## config.mk

```make
export PLATFORM = ihp-sg13g2
export DESIGN_NAME = alu_cmd_sequencer
export DESIGN_NICKNAME = d
export VERILOG_FILES = /design/src/rtl/alu_cmd_sequencer.sv
export SDC_FILE = /design/constraint.sdc
export NUM_CORES = 1
export LEC_CHECK = 0
export BUFFER_PORTS_ARGS = -buffer_cell sg13g2_buf_2
export CAP_MARGIN = 20
export CORE_ASPECT_RATIO = 2
export CORE_UTILIZATION = 40
export CTS_CLUSTER_SIZE = 4
export DETAILED_ROUTE_END_ITERATION = 10
export PLACE_DENSITY = 0.68
export SLEW_MARGIN = 5
export SYNTH_ARGS = -nofsm -noshare
export SYNTH_HDL_FRONTEND = slang
export SYNTH_SLANG_ARGS = --single-unit
```

## constraint.sdc

```tcl
create_clock -name clk -period 1.5 [get_ports clk]
set_input_delay 0.075 -clock clk [delete_from_list [all_inputs] [get_ports clk]]
set_output_delay 0.075 -clock clk [all_outputs]
set_load 0.1 [all_outputs]
```

## src/rtl/alu_cmd_sequencer.sv

```systemverilog
// alu_cmd_sequencer: issues one command at a time to a registered ALU, waits
// for the matching class-valid flag (or a timeout / conflicting flags), and
// returns the selected result over a valid/ready response channel.
module alu_cmd_sequencer #(
    parameter int OP_DATA_WIDTH   = 16,
    parameter int ARITH_OUT_WIDTH = 32,
    parameter int TIMEOUT         = 4
) (
    input  logic                              clk,
    input  logic                              rst,
    input  logic                              cmd_valid,
    output logic                              cmd_ready,
    input  logic signed [OP_DATA_WIDTH-1:0]   cmd_a,
    input  logic signed [OP_DATA_WIDTH-1:0]   cmd_b,
    input  logic [3:0]                        cmd_fun,
    output logic [OP_DATA_WIDTH-1:0]          alu_a,
    output logic [OP_DATA_WIDTH-1:0]          alu_b,
    output logic [3:0]                        alu_fun,
    output logic                              alu_rst_n,
    input  logic signed [ARITH_OUT_WIDTH-1:0] arith_out,
    input  logic [15:0]                       logic_out,
    input  logic [15:0]                       cmp_out,
    input  logic [15:0]                       shift_out,
    input  logic                              arith_flag,
    input  logic                              logic_flag,
    input  logic                              cmp_flag,
    input  logic                              shift_flag,
    output logic                              rsp_valid,
    input  logic                              rsp_ready,
    output logic [ARITH_OUT_WIDTH-1:0]        rsp_data,
    output logic [3:0]                        rsp_fun,
    output logic                              rsp_err,
    output logic [15:0]                       op_count,
    output logic [7:0]                        err_count
);

    localparam int CNT_W = $clog2(TIMEOUT + 1);
    localparam logic [CNT_W-1:0] TIMEOUT_CNT = CNT_W'(TIMEOUT);

    typedef enum logic [1:0] {
        IDLE = 2'd0,
        WAIT = 2'd1,
        RESP = 2'd2
    } state_t;

    state_t                     state_q, state_d;
    logic [OP_DATA_WIDTH-1:0]   alu_a_q, alu_b_q;
    logic [3:0]                 alu_fun_q;
    logic [ARITH_OUT_WIDTH-1:0] rsp_data_q;
    logic [3:0]                 rsp_fun_q;
    logic                       rsp_err_q;
    logic [CNT_W-1:0]           wait_cnt_q;
    logic [15:0]                op_count_q;
    logic [7:0]                 err_count_q;

    logic                       accept, rsp_fire;
    logic                       sel_flag, multi_flag, wait_armed;
    logic                       capture, give_up;
    logic [ARITH_OUT_WIDTH-1:0] sel_result;

    // Non-arithmetic ALU results are unsigned 16-bit quantities.
    function automatic logic [ARITH_OUT_WIDTH-1:0] zext16(input logic [15:0] v);
        return ARITH_OUT_WIDTH'(v);
    endfunction

    // Error statistic sticks at its maximum rather than wrapping.
    function automatic logic [7:0] sat_inc8(input logic [7:0] v);
        return (v == 8'hFF) ? v : v + 8'd1;
    endfunction

    assign accept    = cmd_valid && cmd_ready;
    assign rsp_fire  = rsp_valid && rsp_ready;
    assign alu_rst_n = ~rst;
    assign alu_a     = alu_a_q;
    assign alu_b     = alu_b_q;
    assign alu_fun   = alu_fun_q;
    assign rsp_data  = rsp_data_q;
    assign rsp_fun   = rsp_fun_q;
    assign rsp_err   = rsp_err_q;
    assign op_count  = op_count_q;
    assign err_count = err_count_q;

    // Flag/result selection uses the latched function so a changing cmd_fun
    // during WAIT cannot redirect the pending operation.
    always_comb begin
        sel_flag   = arith_flag;
        sel_result = arith_out;
        case (alu_fun_q[3:2])
            2'b01: begin
                sel_flag   = logic_flag;
                sel_result = zext16(logic_out);
            end
            2'b10: begin
                sel_flag   = cmp_flag;
                sel_result = zext16(cmp_out);
            end
            2'b11: begin
                sel_flag   = shift_flag;
                sel_result = zext16(shift_out);
            end
            default: begin
                sel_flag   = arith_flag;
                sel_result = arith_out;
            end
        endcase
        multi_flag = (arith_flag && logic_flag) || (arith_flag && cmp_flag) ||
                     (arith_flag && shift_flag) || (logic_flag && cmp_flag) ||
                     (logic_flag && shift_flag) || (cmp_flag && shift_flag);
        // The first WAIT cycle still sees the previous operation's flags.
        wait_armed = (wait_cnt_q != '0);
        capture    = wait_armed && sel_flag && !multi_flag;
        give_up    = (wait_armed && multi_flag) || (wait_cnt_q == TIMEOUT_CNT);
    end

    // State register.
    always_ff @(posedge clk) begin
        if (rst) begin
            state_q <= IDLE;
        end else begin
            state_q <= state_d;
        end
    end

    // Next-state logic.
    always_comb begin
        state_d = state_q;
        case (state_q)
            IDLE:    if (cmd_valid) state_d = WAIT;
            WAIT:    if (capture || give_up) state_d = RESP;
            RESP:    if (rsp_ready) state_d = IDLE;
            default: state_d = IDLE;
        endcase
    end

    // Handshake outputs decoded from the current state.
    always_comb begin
        cmd_ready = (state_q == IDLE);
        rsp_valid = (state_q == RESP);
    end

    // Operand latch, wait counter, response capture and statistics.
    always_ff @(posedge clk) begin
        if (rst) begin
            alu_a_q     <= '0;
            alu_b_q     <= '0;
            alu_fun_q   <= '0;
            rsp_data_q  <= '0;
            rsp_fun_q   <= '0;
            rsp_err_q   <= 1'b0;
            wait_cnt_q  <= '0;
            op_count_q  <= '0;
            err_count_q <= '0;
        end else begin
            if (accept) begin
                alu_a_q    <= cmd_a;
                alu_b_q    <= cmd_b;
                alu_fun_q  <= cmd_fun;
                rsp_fun_q  <= cmd_fun;
                wait_cnt_q <= '0;
            end
            if (state_q == WAIT) begin
                if (capture) begin
                    rsp_data_q <= sel_result;
                    rsp_err_q  <= 1'b0;
                end else if (give_up) begin
                    rsp_data_q <= '0;
                    rsp_err_q  <= 1'b1;
                end else begin
                    wait_cnt_q <= wait_cnt_q + CNT_W'(1);
                end
            end
            if (rsp_fire) begin
                op_count_q <= op_count_q + 16'd1;
                if (rsp_err_q) begin
                    err_count_q <= sat_inc8(err_count_q);
                end
            end
        end
    end

endmodule

```

; After elaboration in Yosys (flattened, before gate mapping)
; Cells that the tools add are included.
[totals]
register_bits = 98
word_cells = 63
input_bits = 124
output_inout_bits = 100
[op_classes]
reduce_logical = 25
addsub = 3
bitwise = 2
n_mux = 14
n_eq_ne = 10
[op_table]
columns = op, count
row1 = $pmux 32 s3, 1
row2 = $mux 32, 2
row3 = $add 16x1->16 const B, 1
row4 = $mux 3, 4
row5 = $logic_and 1x1->1, 11
row6 = $add 8x1->8 const B, 1
row7 = $eq 8x8->1 const B, 1
row8 = $logic_or 1x1->1, 7
row9 = $eq 2x2->1 const B, 3
row10 = $mux 2, 3
row11 = $pmux 2 s3, 1
row12 = $reduce_and 3->1, 2
row13 = $eq 2x1->1 const B, 2
row14 = $ne 2x2->1 const B, 2
row15 = $add 3x1->3 const B, 1
row16 = $eq 3x3->1 const B, 1
row17 = $pmux 1 s3, 1
row18 = $reduce_bool 3->1, 1
row19 = $logic_not 2->1, 1
row20 = $mux 1, 2
row21 = $ne 2x1->1 const B, 1
row22 = $not 1->1, 2
row23 = $reduce_and 2->1, 1
row24 = $reduce_bool 2->1, 1
row25 = $logic_not 1->1, 1

; Depth between registers and ports, before layout
; Gate-level depths: netlist (run 1).
[depth]
ltp_word = 11
ltp_mapped = 8
depth_no_buf = 5

; Worst setup path before layout (run 1)
; Ideal clock, no wire load.
[synth_path]
kind = register to register
from = register state_q[0]
to = register alu_a_q[11] (netlist: alu_a[11])
synth_period_minus_slack_ns = 1.641
required_ns = 1.374
stages_incl_launch_ff = 8
arrival_time_ns = 1.515
path_slack_ns = -0.141
n_path_buf = 3
setup_time_ns = 0.126
path_cell_list = dfrbpq_1 > buf_8 > nor2_1 > and2_1 > buf_1 > buf_2 > nand2_1 > a21oi_1
[synth_between]
elab_chain_cells = 2
[synth_lines]
columns = item, line
row1 = from (decl), 46  ; state_t state_q, state_d;
row2 = from (signal assigned), 120  ; state_q <= state_d;
row3 = $logic_not 2->1, 137  ; cmd_ready = (state_q == IDLE);
row4 = named net cmd_ready, 12  ; output logic cmd_ready,
row5 = $logic_and 1x1->1, 71  ; assign accept = cmd_valid && cmd_ready;
row6 = to (signal assigned), 155  ; alu_a_q <= cmd_a;
row7 = to (decl), 47  ; logic [OP_DATA_WIDTH-1:0] alu_a_q, alu_b_q;
; The timed path passes the listed nets, and every way through them passes these cells.
; A chain may end at the register's enable or synchronous reset.

; Final worst setup path (run 1)
[layout_path]
from = register state_q[1]
to = register op_count_q[14] (netlist: op_count[14])
[layout_between]
elab_chain_cells = 2
[layout_lines]
columns = item, line
row1 = $eq 2x2->1, 138  ; rsp_valid = (state_q == RESP);
row2 = $logic_and 1x1->1, 72  ; assign rsp_fire = rsp_valid && rsp_ready;
row3 = to (signal assigned), 173  ; op_count_q <= op_count_q + 16'd1;
row4 = to (decl), 53  ; logic [15:0] op_count_q;
; No other way between the ends.

==> results.json, run 1 <==
{
  "postSynthCellCount": 529,
  "routed_wl_um": 24000,
  "sequential_cell_area_um2": 4800,
  "critical_path_class": "reg -> reg",
  "seq_area_frac_synth_pct": 52.0,
  "drv_fanout": 1,
  "crit_family": "simple AND/OR/NAND/NOR gates",
  "p_seq_share_pct": 52.4,
  "fillCellCount": 1204,
  "cts.htree.levels": 4,
  "global_route.overflow_total": 0,
  "worst-slew-pin-transition_ns": 0.345,
  "multi_input_comb_area_um2": 3710,
  "switchingPower_mw": 1.40,
  "detail_route.wl_per_cell_um": 25.6,
  "instances_no_fill": 940,
  "ctsResizeCount": 0,
  "report.final.slew_viol_count": 0,
  "unrepaired_setup_endpoints_after_global_routing": "no",
  "dr_total_vias": 4923,
  "power.clock.fraction_pct": 35.0,
  "post_detail_place_hpwl_um": 18900,
  "ant_nets": 0,
  "final_core_utilization_pct": 59.9,
  "die_x_um": 142,
  "pwr-share-comb_pct": 12.6,
  "hp-start": "rst",
  "die-area_um2": 35600,
  "clk_pin_slew_ns": 0.03,
  "violations": "fanout limit",
  "drive_gt1_share_pct": 27.4,
  "ys_top_cells_by_area": "dfrbpq_1 (52%), mux4_1 (6.6%), nand2_1 (6.4%), a21oi_1 (6.1%), o21ai_1 (4.5%)",
  "cp_cell_sequence": "nand3b_1 > nor3_2 > nand4_1 > nor3_2 > mux2_1",
  "insertion_delay_ns": 0.30,
  "crit_path_start": "state_q[1]$_SDFFE_PP0P_",
  "synth_largest_type_area_fraction_pct": 52.0,
  "ys.flop_type": "dfrbpq_1",
  "cell_internal_pwr_mw": 5.59,
  "critPathMostFrequentCell": "nor3_2",
  "synth_warnings": 1,
  "critical_path_peak_fanout": 6,
  "final-setup-viol-count": 0,
  "detail_route.first_pass.iterations": 4,
  "tritoncts.num_buffers": 17,
  "synthDistinctLibCells": 35,
  "vdd_drop_max_mv": 6.55,
  "numClockSinks": 98,
  "syn-cell-area_um2": 9230,
  "final_min_period_over_clock_period_pct": 89.0,
  "port_buffers": 223,
  "path_buf_inv": 0,
  "setup-tns-final_ns": 0,
  "p_leak_nw": 659,
  "post-synth-top-area-cell": "dfrbpq_1",
  "maxClockFrequency_mhz": 749,
  "routabilityCongestion": 0.529,
  "well_tap_count": 0,
  "drt-vias-per-instance": 5.24,
  "crit_path_end_kind": "register",
  "antenna_violations_before_repair": 0,
  "synthToLayoutAreaGrowth_pct": 47.2,
  "grt_first_pass_wirelength_um": 36200,
  "ys_seq_elements": 98,
  "grt_start_max_net_pins": 17,
  "number_of_remaining_drc_errors": 0,
  "fp-row-count": 56,
  "ctsRootBufferMaster": "buf_8",
  "initial_core_util_pct": 40.7,
  "pwr_density_cell_nw_per_um2": 515,
  "globalRouteTotalUtil_pct": 9.07,
  "max_cap_violations": 0,
  "timing.critical_path.slowest_stage_cell": "nand4_1",
  "place_inst": 855,
  "switch_share_pct": 20.1,
  "timing.critical_path.arrival_ns": 1.51,
  "antennaDiodeCount": 0,
  "fp.dieH_um": 250,
  "post-route-min-period_ns": 1.34,
  "clock_tree_from_tritoncts": "done",
  "synthMostInstantiatedCell": "dfrbpq_1",
  "design.portCount": 224,
  "layout.nets": 1052,
  "core_region_area_um2": 22700,
  "worstSetupStartpointType": "register",
  "worst_min_delay_path_category": "in -> reg",
  "number_of_global_route_vias_before_repair": 5066,
  "final_hold_violations": 0,
  "syn_area_per_cell_um2": 17.4,
  "crit-reg2reg-launch": "state_q[1]$_SDFFE_PP0P_",
  "clock_path_buffers": 2,
  "critical_path.max_stage_delay_ns": 0.30,
  "status": "complete, but fails checks",
  "fin_skew_ns": 0.00520,
  "drt_iter0_markers": 327,
  "critical_path_required_ns": 1.68,
  "post-cts-setup-buffers": 0,
  "timing.max_slew.rel_slack_pct": 86.3,
  "yosys-top-cells-count": "dfrbpq_1 (98), nand2_1 (81), a21oi_1 (62), inv_1 (46), o21ai_1 (46)",
  "p_total_mw": 6.99
}
## final timing paths
check / slack, ns / to / depth (start not counted)
max: 0.16 / op_count[14]$_SDFFE_PP0P_ / 5
min: 0.11 / rsp_data[5]$_SDFFE_PP0P_ / 3
max reg2reg: 0.16 / op_count[14]$_SDFFE_PP0P_ / 5
min reg2reg: 0.30 / alu_a[11]$_SDFFE_PP0P_ / 2
## timing repair
item	in CTS	in global routing
hold buffers	54	0
setup endpoints to repair	0	0
endpoints found under the hold margin	54	0
## cell type report
class	count	share of cell area, %
Timing Repair Buffer	326	24.1
Clock inverter	14	0.561
Inverter	46	1.84
Sequential cell	98	35.4
Multi-Input combinational cell	341	27.3
Tie cell	98	5.24
Clock buffer	17	5.52
## power groups by stage
stage / sequential, mW / clock (mW) / combinational [mW]
after floorplan: 3.91 / 0 / 0.335
after global placement: 3.69 / 0 / 0.768
after detailed placement: 3.69 / 0 / 0.780
after CTS: 3.66 / 2.51 / 0.871
after global routing: 3.66 / 2.61 / 0.935
final: 3.66 / 2.45 / 0.880
## through the flow
step / area (um2) / worst slack (ns) / hold WS (ns)
global route: 13600 / 0.0518 / 0.0915
CTS: 13600 / 0.148 / 0.0886
detailed placement: 11900 / 0.171 / 0.253
floorplan: 9940 / -0.000688 / 0.181
global placement: 11900 / 0.211 / 0.244
finish: 13600 / 0.165 / 0.106
## kinds of logic after synthesis
logic type,share of synthesized area (%)
buf+inv,7.75
flops,52.0
xor+xnor,2.52
mux,7.39
compound gates,14.1
simple gates,16.1
other cells,0.0787
## flip-flops by register name, indices dropped and copies added (netlist names)
| register | cells |
|---|---|
| rsp_data | 32 |
| alu_a | 16 |
| err_count | 8 |
| op_count | 16 |
| rsp_err | 1 |
| alu_b | 16 |
| wait_cnt_q | 3 |
| rsp_fun | 4 |
| state_q | 2 |
## tightest hold or removal path: cells and delay by family
kind | cells | cell delay (ns)
AOI/OAI and AO/OA | 1 | 0.11
buffers and inverters | 1 | 0.10
and+or+nand+nor | 1 | 0.08
## layout by cell type, fill, tap and decap left out, types with 26 or more instances in the layout
master | Yosys | layout
a21oi_1 | 62 | 62
buf_1 | 22 | 45
buf_2 | 10 | 225
dfrbpq_1 | 98 | 96
dlygate4sd3_1 | 0 | 54
inv_1 | 46 | 60
nand2_1 | 81 | 81
nor2_1 | 27 | 26
o21ai_1 | 46 | 46
tiehi | 1 | 98
## metal layers
layer | GRT usage, % | wire [um] | part of all wire (%)
Metal5 | 0 | 0 | 0
Metal3 | 13.5 | 10500 | 44
Metal2 | 23.3 | 12700 | 53
Metal4 | 0.470 | 737 | 3.1
Note: power is estimated with default switching activity, not from simulation.
==> inputs of run 2 (changes only) <==
==> constraint.sdc (replaced) <==
create_clock -name clk -period 1.6 [get_ports clk]
set_input_delay 0.08 -clock clk [delete_from_list [all_inputs] [get_ports clk]]
set_output_delay 0.08 -clock clk [all_outputs]
set_load 0.1 [all_outputs]
==> run 2 against run 1 <==
The run still ends with fanout limit unresolved. Utilization down 0.088 points. First-iteration DRC count down 38%. Design area down 0.15%. Sequential power down 6.3%. Global-route usage down 0.074 points. Critical path type unchanged. Critical endpoint is now rsp_data[12]$_SDFFE_PP0P_. Largest power group unchanged.
==> results.json, run 2 (synthesis gave the netlist of run 1 again) <==
{
  "ant_nets": 0,
  "instances_no_fill": 941,
  "ctsResizeCount": 0,
  "numClockSinks": 98,
  "antennaDiodeCount": 0,
  "crit-reg2reg-launch": "rsp_fun[3]$_SDFFE_PP0P_",
  "worstSetupStartpointType": "register",
  "well_tap_count": 0,
  "unrepaired_setup_endpoints_after_global_routing": "no",
  "number_of_flip_flops_in_the_largest_register": 32,
  "grt_first_pass_wirelength_um": 35800,
  "drv_fanout": 1,
  "critical_path_required_ns": 1.78,
  "detail_route.wl_per_cell_um": 25.2,
  "whs_endpoint": "state_q[0]$_SDFFE_PP0P_",
  "core_region_area_um2": 22700,
  "setup-tns-final_ns": 0,
  "layout_commonest_cell": "buf_2",
  "report.final.slew_viol_count": 0,
  "insertion_delay_ns": 0.30,
  "hp-start": "cmd_valid",
  "fin_hold_ws_ns": 0.0170,
  "global_route.overflow_total": 0,
  "crit_path_start": "rsp_fun[3]$_SDFFE_PP0P_",
  "status": "complete, but fails checks",
  "design.portCount": 224,
  "grt_start_max_net_pins": 17,
  "timing.critical_path.slowest_stage_cell": "dfrbpq_1",
  "sequential_cell_area_um2": 4800,
  "timing.critical_path.arrival_ns": 1.58,
  "post-cts-setup-buffers": 0,
  "critPathMostFrequentCell": "buf_1",
  "drt-vias-per-instance": 5.16,
  "drive_gt1_share_pct": 27.2,
  "final-setup-viol-count": 0,
  "tritoncts.num_buffers": 17,
  "number_of_remaining_drc_errors": 0,
  "critical_path_peak_fanout": 8,
  "fp.dieH_um": 250,
  "routabilityCongestion": 0.541,
  "fillCellCount": 1205,
  "timing.max_slew.rel_slack_pct": 87.3,
  "fin_skew_ns": 0.00782,
  "number_of_global_route_vias_before_repair": 5058,
  "dr_total_vias": 4852,
  "detailroute.wirelength.metal4_um": 580,
  "antenna_violations_before_repair": 0,
  "detailroute.wirelength.metal3_um": 10500,
  "p_leak_nw": 658,
  "ctsRootBufferMaster": "buf_8",
  "drt_iter0_markers": 204,
  "post-route-min-period_ns": 1.40,
  "final_min_period_over_clock_period_pct": 87.6,
  "cp_cell_sequence": "buf_1 > nand2_1 > nor4_2 > a221oi_1 > nor3_2 > buf_1 > a21o_1",
  "vdd_drop_max_mv": 8.07,
  "placement.setup.worst_slack_ns": 0.220,
  "detail_route.first_pass.iterations": 4,
  "cts.htree.levels": 4,
  "rr_worst_depth": 7,
  "critical_path_class": "reg -> reg",
  "violations": "fanout limit",
  "die-area_um2": 35600,
  "routed_wl_um": 23700,
  "post_detail_place_hpwl_um": 18800,
  "setup_slack_ns": 0.198,
  "mostFrequentLayoutCells": "buf_2 (226), dfrbpq_1 (98), tiehi (98), nand2_1 (81), a21oi_1 (62)",
  "crit_path_end_kind": "register",
  "clock_path_buffers": 2,
  "holdPathStages": 3,
  "globalRouteTotalUtil_pct": 9.00,
  "drt-metal2-wl_um": 12700,
  "max_cap_violations": 0,
  "synthToLayoutAreaGrowth_pct": 46.9,
  "pwr_density_cell_nw_per_um2": 483,
  "port_buffers": 223,
  "fp-row-count": 56,
  "clk_pin_slew_ns": 0.03,
  "clock_tree_from_tritoncts": "done",
  "layout.nets": 1053,
  "worst_min_delay_path_category": "in -> reg",
  "critical_path.max_stage_delay_ns": 0.22,
  "place_inst": 858,
  "setup.reg_to_reg.worst_slack_ns": 0.20,
  "maxClockFrequency_mhz": 713,
  "crit-reg2reg-capture": "rsp_data[12]$_SDFFE_PP0P_",
  "multi_input_comb_area_um2": 3710,
  "die_x_um": 142,
  "worst-slew-pin-transition_ns": 0.319,
  "final_hold_violations": 0,
  "initial_core_util_pct": 40.7
}
run 2: cell count changes in the layout (fill, tap and decap cells not counted), sizes merged:
cell         change
buf              +3
dlygate4sd3      -2
run 2: how the worst max path moves through the flow:
stage	end	slack, ns
after CTS	rsp_data[7]$_SDFFE_PP0P_	0.21
after global routing	rsp_data[7]$_SDFFE_PP0P_	0.10
final	rsp_data[12]$_SDFFE_PP0P_	0.20
after detailed placement	rsp_data[11]$_SDFFE_PP0P_	0.22
after floorplan	rsp_data[11]$_SDFFE_PP0P_	0.05
after global placement	rsp_data[29]$_SDFFE_PP0P_	0.32
run 2: metrics by stage:
| step | power (mW) | utilization (%) | instance area (um2) |
|---|---|---|---|
| 2_1_floorplan | 3.98 | - | 9930 |
| 3_3_place_gp | 4.18 | 52.4 | 11900 |
| 3_5_place_dp | 4.19 | 52.4 | 11900 |
| 4_1_cts | 6.60 | 59.8 | 13600 |
| 5_1_grt | 6.75 | 59.8 | 13600 |
| 6_report | 6.55 | 59.8 | 13600 |
run 2: layer usage:
metal / vias to the layer above / share of wire [%] / track usage, %
Metal1: 2585 / - / -
Metal4: 0 / 2.4 / 0.482
Metal3: 94 / 44 / 13.5
Metal2: 2173 / 53 / 22.9
Metal5: - / 0 / 0
run 2: area by class of cell:
type,count,area share (%)
clock buffers,17,5.53
clock inverters,14,0.562
inverters,46,1.85
multi-input cells,341,27.3
flip-flops and latches,98,35.4
tie cells,98,5.25
repair buffers,327,24.1
run 2: critical path: cells and delay by family (launching register included):
family	cells	cell delay (ns)
simple gates	3	0.45
buf+inv	2	0.36
compound gates	2	0.26
flops	1	0.22
run 2: what timing repair did:
action                                  4_1_cts  5_1_grt
endpoints found under the hold margin        52        0
hold buffers                                 52        0
endpoints found under the setup margin        0        0
run 2: where the power goes:
part           switching, mW  internal (mW)  total [mW]
registers             0.0283           3.40        3.43
clock network          0.770           1.52        2.29
logic                  0.510          0.312       0.822
total                   1.31           5.24        6.55
==> inputs of run 3 (changes only) <==
--- a/config.mk
+++ b/config.mk
@@ -12,7 +12,7 @@
 export CTS_CLUSTER_SIZE = 4
 export DETAILED_ROUTE_END_ITERATION = 10
 export PLACE_DENSITY = 0.68
-export SLEW_MARGIN = 5
+export SLEW_MARGIN = 20
 export SYNTH_ARGS = -nofsm -noshare
 export SYNTH_HDL_FRONTEND = slang
 export SYNTH_SLANG_ARGS = --single-unit
==> constraint.sdc (replaced) <==
create_clock -name clk -period 1.3 [get_ports clk]
set_input_delay 0.065 -clock clk [delete_from_list [all_inputs] [get_ports clk]]
set_output_delay 0.065 -clock clk [all_outputs]
set_load 0.1 [all_outputs]
==> run 3 against run 2 <==
The flow still finishes with violations (fanout limit). Clock power is 24% higher. Sequential power rose by 23%. Register-to-register slack worse by 0.12 ns. Hold slack gained 0.057 ns. Count of clock-buffer cells in the layout is the same. Flip-flop and latch count unchanged. Non-clock buffer count is 5 higher. Final cell count increased by 0.53%. Sequential share of layout area is 0.40 points lower. Fmax up 15%. Critical path type unchanged. Largest power group unchanged.
==> results.json, run 3 (synthesis gave the netlist of run 1 again) <==
{
  "status": "complete, but fails checks",
  "violations": "fanout limit",
  "sequential_cell_area_um2": 4820,
  "drt_iter0_markers": 207,
  "number_of_global_route_vias_before_repair": 5077,
  "port_buffers": 223,
  "final_hold_violations": 0,
  "ant_nets": 0,
  "post_detail_place_hpwl_um": 18800,
  "core_region_area_um2": 22700,
  "fp-row-count": 56,
  "detailroute.wirelength.metal3_um": 10600,
  "numClockSinks": 98,
  "timing.critical_path.slowest_stage_cell": "mux4_1",
  "number_of_flip_flops_in_the_largest_register": 32,
  "final_min_period_over_clock_period_pct": 94.2,
  "metal2_usage_pct": 23.2,
  "antennaDiodeCount": 0,
  "routabilityCongestion": 0.531,
  "worst_min_delay_path_category": "in -> reg",
  "layout_commonest_cell": "buf_2",
  "p_leak_nw": 657,
  "maxClockFrequency_mhz": 817,
  "grt.metal4_usage_pct": 0.0889,
  "final_core_utilization_pct": 60.8,
  "detail_route.first_pass.iterations": 4,
  "place_inst": 856,
  "fp.dieH_um": 250,
  "antenna_violations_before_repair": 0,
  "max_cap_violations": 0,
  "multi_input_comb_area_um2": 3740,
  "timing.critical_path.arrival_ns": 1.40,
  "routed_wl_um": 23900,
  "crit_family": "buffers and inverters",
  "pwr_density_cell_nw_per_um2": 587,
  "worst-slew-pin-transition_ns": 0.288,
  "cp_cell_sequence": "buf_1 > buf_1 > mux4_1 > a21o_1",
  "globalRouteTotalUtil_pct": 9.01,
  "setup_slack_ns": 0.0760,
  "fin_skew_ns": 0.00576,
  "cts.htree.levels": 4,
  "well_tap_count": 0,
  "critical_path.max_stage_delay_ns": 0.31,
  "fin_hold_ws_ns": 0.0740,
  "clk_pin_slew_ns": 0.03,
  "layout.nets": 1058,
  "instances_no_fill": 946,
  "global_route.overflow_total": 0,
  "design.portCount": 224,
  "critPathMostFrequentCell": "buf_1",
  "critical_path_required_ns": 1.48,
  "die-area_um2": 35600,
  "fillCellCount": 1176,
  "synthToLayoutAreaGrowth_pct": 49.2,
  "timing.max_slew.rel_slack_pct": 88.5,
  "grt_start_max_net_pins": 17,
  "grt_busiest_layer": "Metal2",
  "dr_total_vias": 4925,
  "detail_route.wl_per_cell_um": 25.3,
  "grt_first_pass_wirelength_um": 35800,
  "critical_path_peak_fanout": 8,
  "critical_path_class": "reg -> reg",
  "clock_path_buffers": 2,
  "ctsRootBufferMaster": "buf_8",
  "drt-vias-per-instance": 5.21,
  "vdd_drop_max_mv": 4.48,
  "mostFrequentLayoutCells": "buf_2 (234), tiehi (98), dfrbpq_1 (87), nand2_1 (81), a21oi_1 (62)",
  "tritoncts.num_buffers": 17,
  "post-route-min-period_ns": 1.22,
  "die_x_um": 142,
  "setup-tns-final_ns": 0,
  "drive_gt1_share_pct": 30.5,
  "final-setup-viol-count": 0,
  "report.final.slew_viol_count": 0,
  "number_of_remaining_drc_errors": 0,
  "insertion_delay_ns": 0.30,
  "path_buf_inv": 2,
  "metal3_use_gr_pct": 13.7,
  "detailroute.wirelength.metal4_um": 501,
  "drv_fanout": 1,
  "initial_core_util_pct": 40.7,
  "clock_tree_from_tritoncts": "done",
  "worstSetupStartpointType": "register",
  "placement.setup.worst_slack_ns": -0.0429,
  "crit_path_end_kind": "register",
  "drt-metal2-wl_um": 12800
}
run 3: changes by cell type in the layout (fill, tap and decap cells not counted), moves of 2 or more:
cell           delta
buf_1            -13
buf_2             +8
buf_4             +4
buf_8             +4
dfrbpq_1         -11
dfrbpq_2         +11
dlygate4sd3_1     +2
nor2b_1           -2
nor2b_2           +2
run 3: layer usage:
layer | vias to the layer above | part of all wire (%)
Metal1 | 2599 | -
Metal2 | 2214 | 54
Metal3 | 110 | 44
Metal4 | 2 | 2.1
Metal5 | - | 0.013
run 3: stage by stage:
stage	total power, mW	cell area, um2
floorplan	4.90	10000
global placement	5.16	12000
detailed placement	5.17	12000
CTS	8.14	13700
global route	8.33	13800
finish	8.08	13800
run 3: path summary, 6_finish.rpt:
| check | from | to | slack, ns | depth (start not counted) |
|---|---|---|---|---|
| max reg2reg | rsp_fun[2]$_SDFFE_PP0P_ | rsp_data[2]$_SDFFE_PP0P_ | 0.08 | 4 |
| min reg2reg | rsp_data[28]$_SDFFE_PP0P_ | rsp_data[28]$_SDFFE_PP0P_ | 0.29 | 2 |
| max | rsp_fun[2]$_SDFFE_PP0P_ | rsp_data[2]$_SDFFE_PP0P_ | 0.08 | 4 |
| min | rst | wait_cnt_q[2]$_SDFF_PP0_ | 0.07 | 3 |
run 3: repair_timing:
item                                    in CTS  in global routing
pin swaps                                    1                  7
endpoints found under the setup margin       6                 42
hold endpoints to repair                    54                  0
resized for setup                            1                 12
hold buffers                                54                  0
setup buffers                                2                  4
run 3: cell type report:
cell class	count	area share, %
flip-flops and latches	98	35.0
repair buffers	332	24.9
inverters	46	1.82
multi-input cells	341	27.1
clock inverters	14	0.553
clock buffers	17	5.44
tie cells	98	5.17
run 3: where the power goes:
group	switching (mW)	total [mW]	internal, mW
clock network	0.954	2.83	1.87
registers	0.0361	4.23	4.19
logic	0.630	1.03	0.400
total	1.62	8.08	6.46
run 3: tightest hold or removal path, cell delays in order:
cell and delay, ns:
buf_2 0.09, buf_2 0.14, a21oi_1 0.04
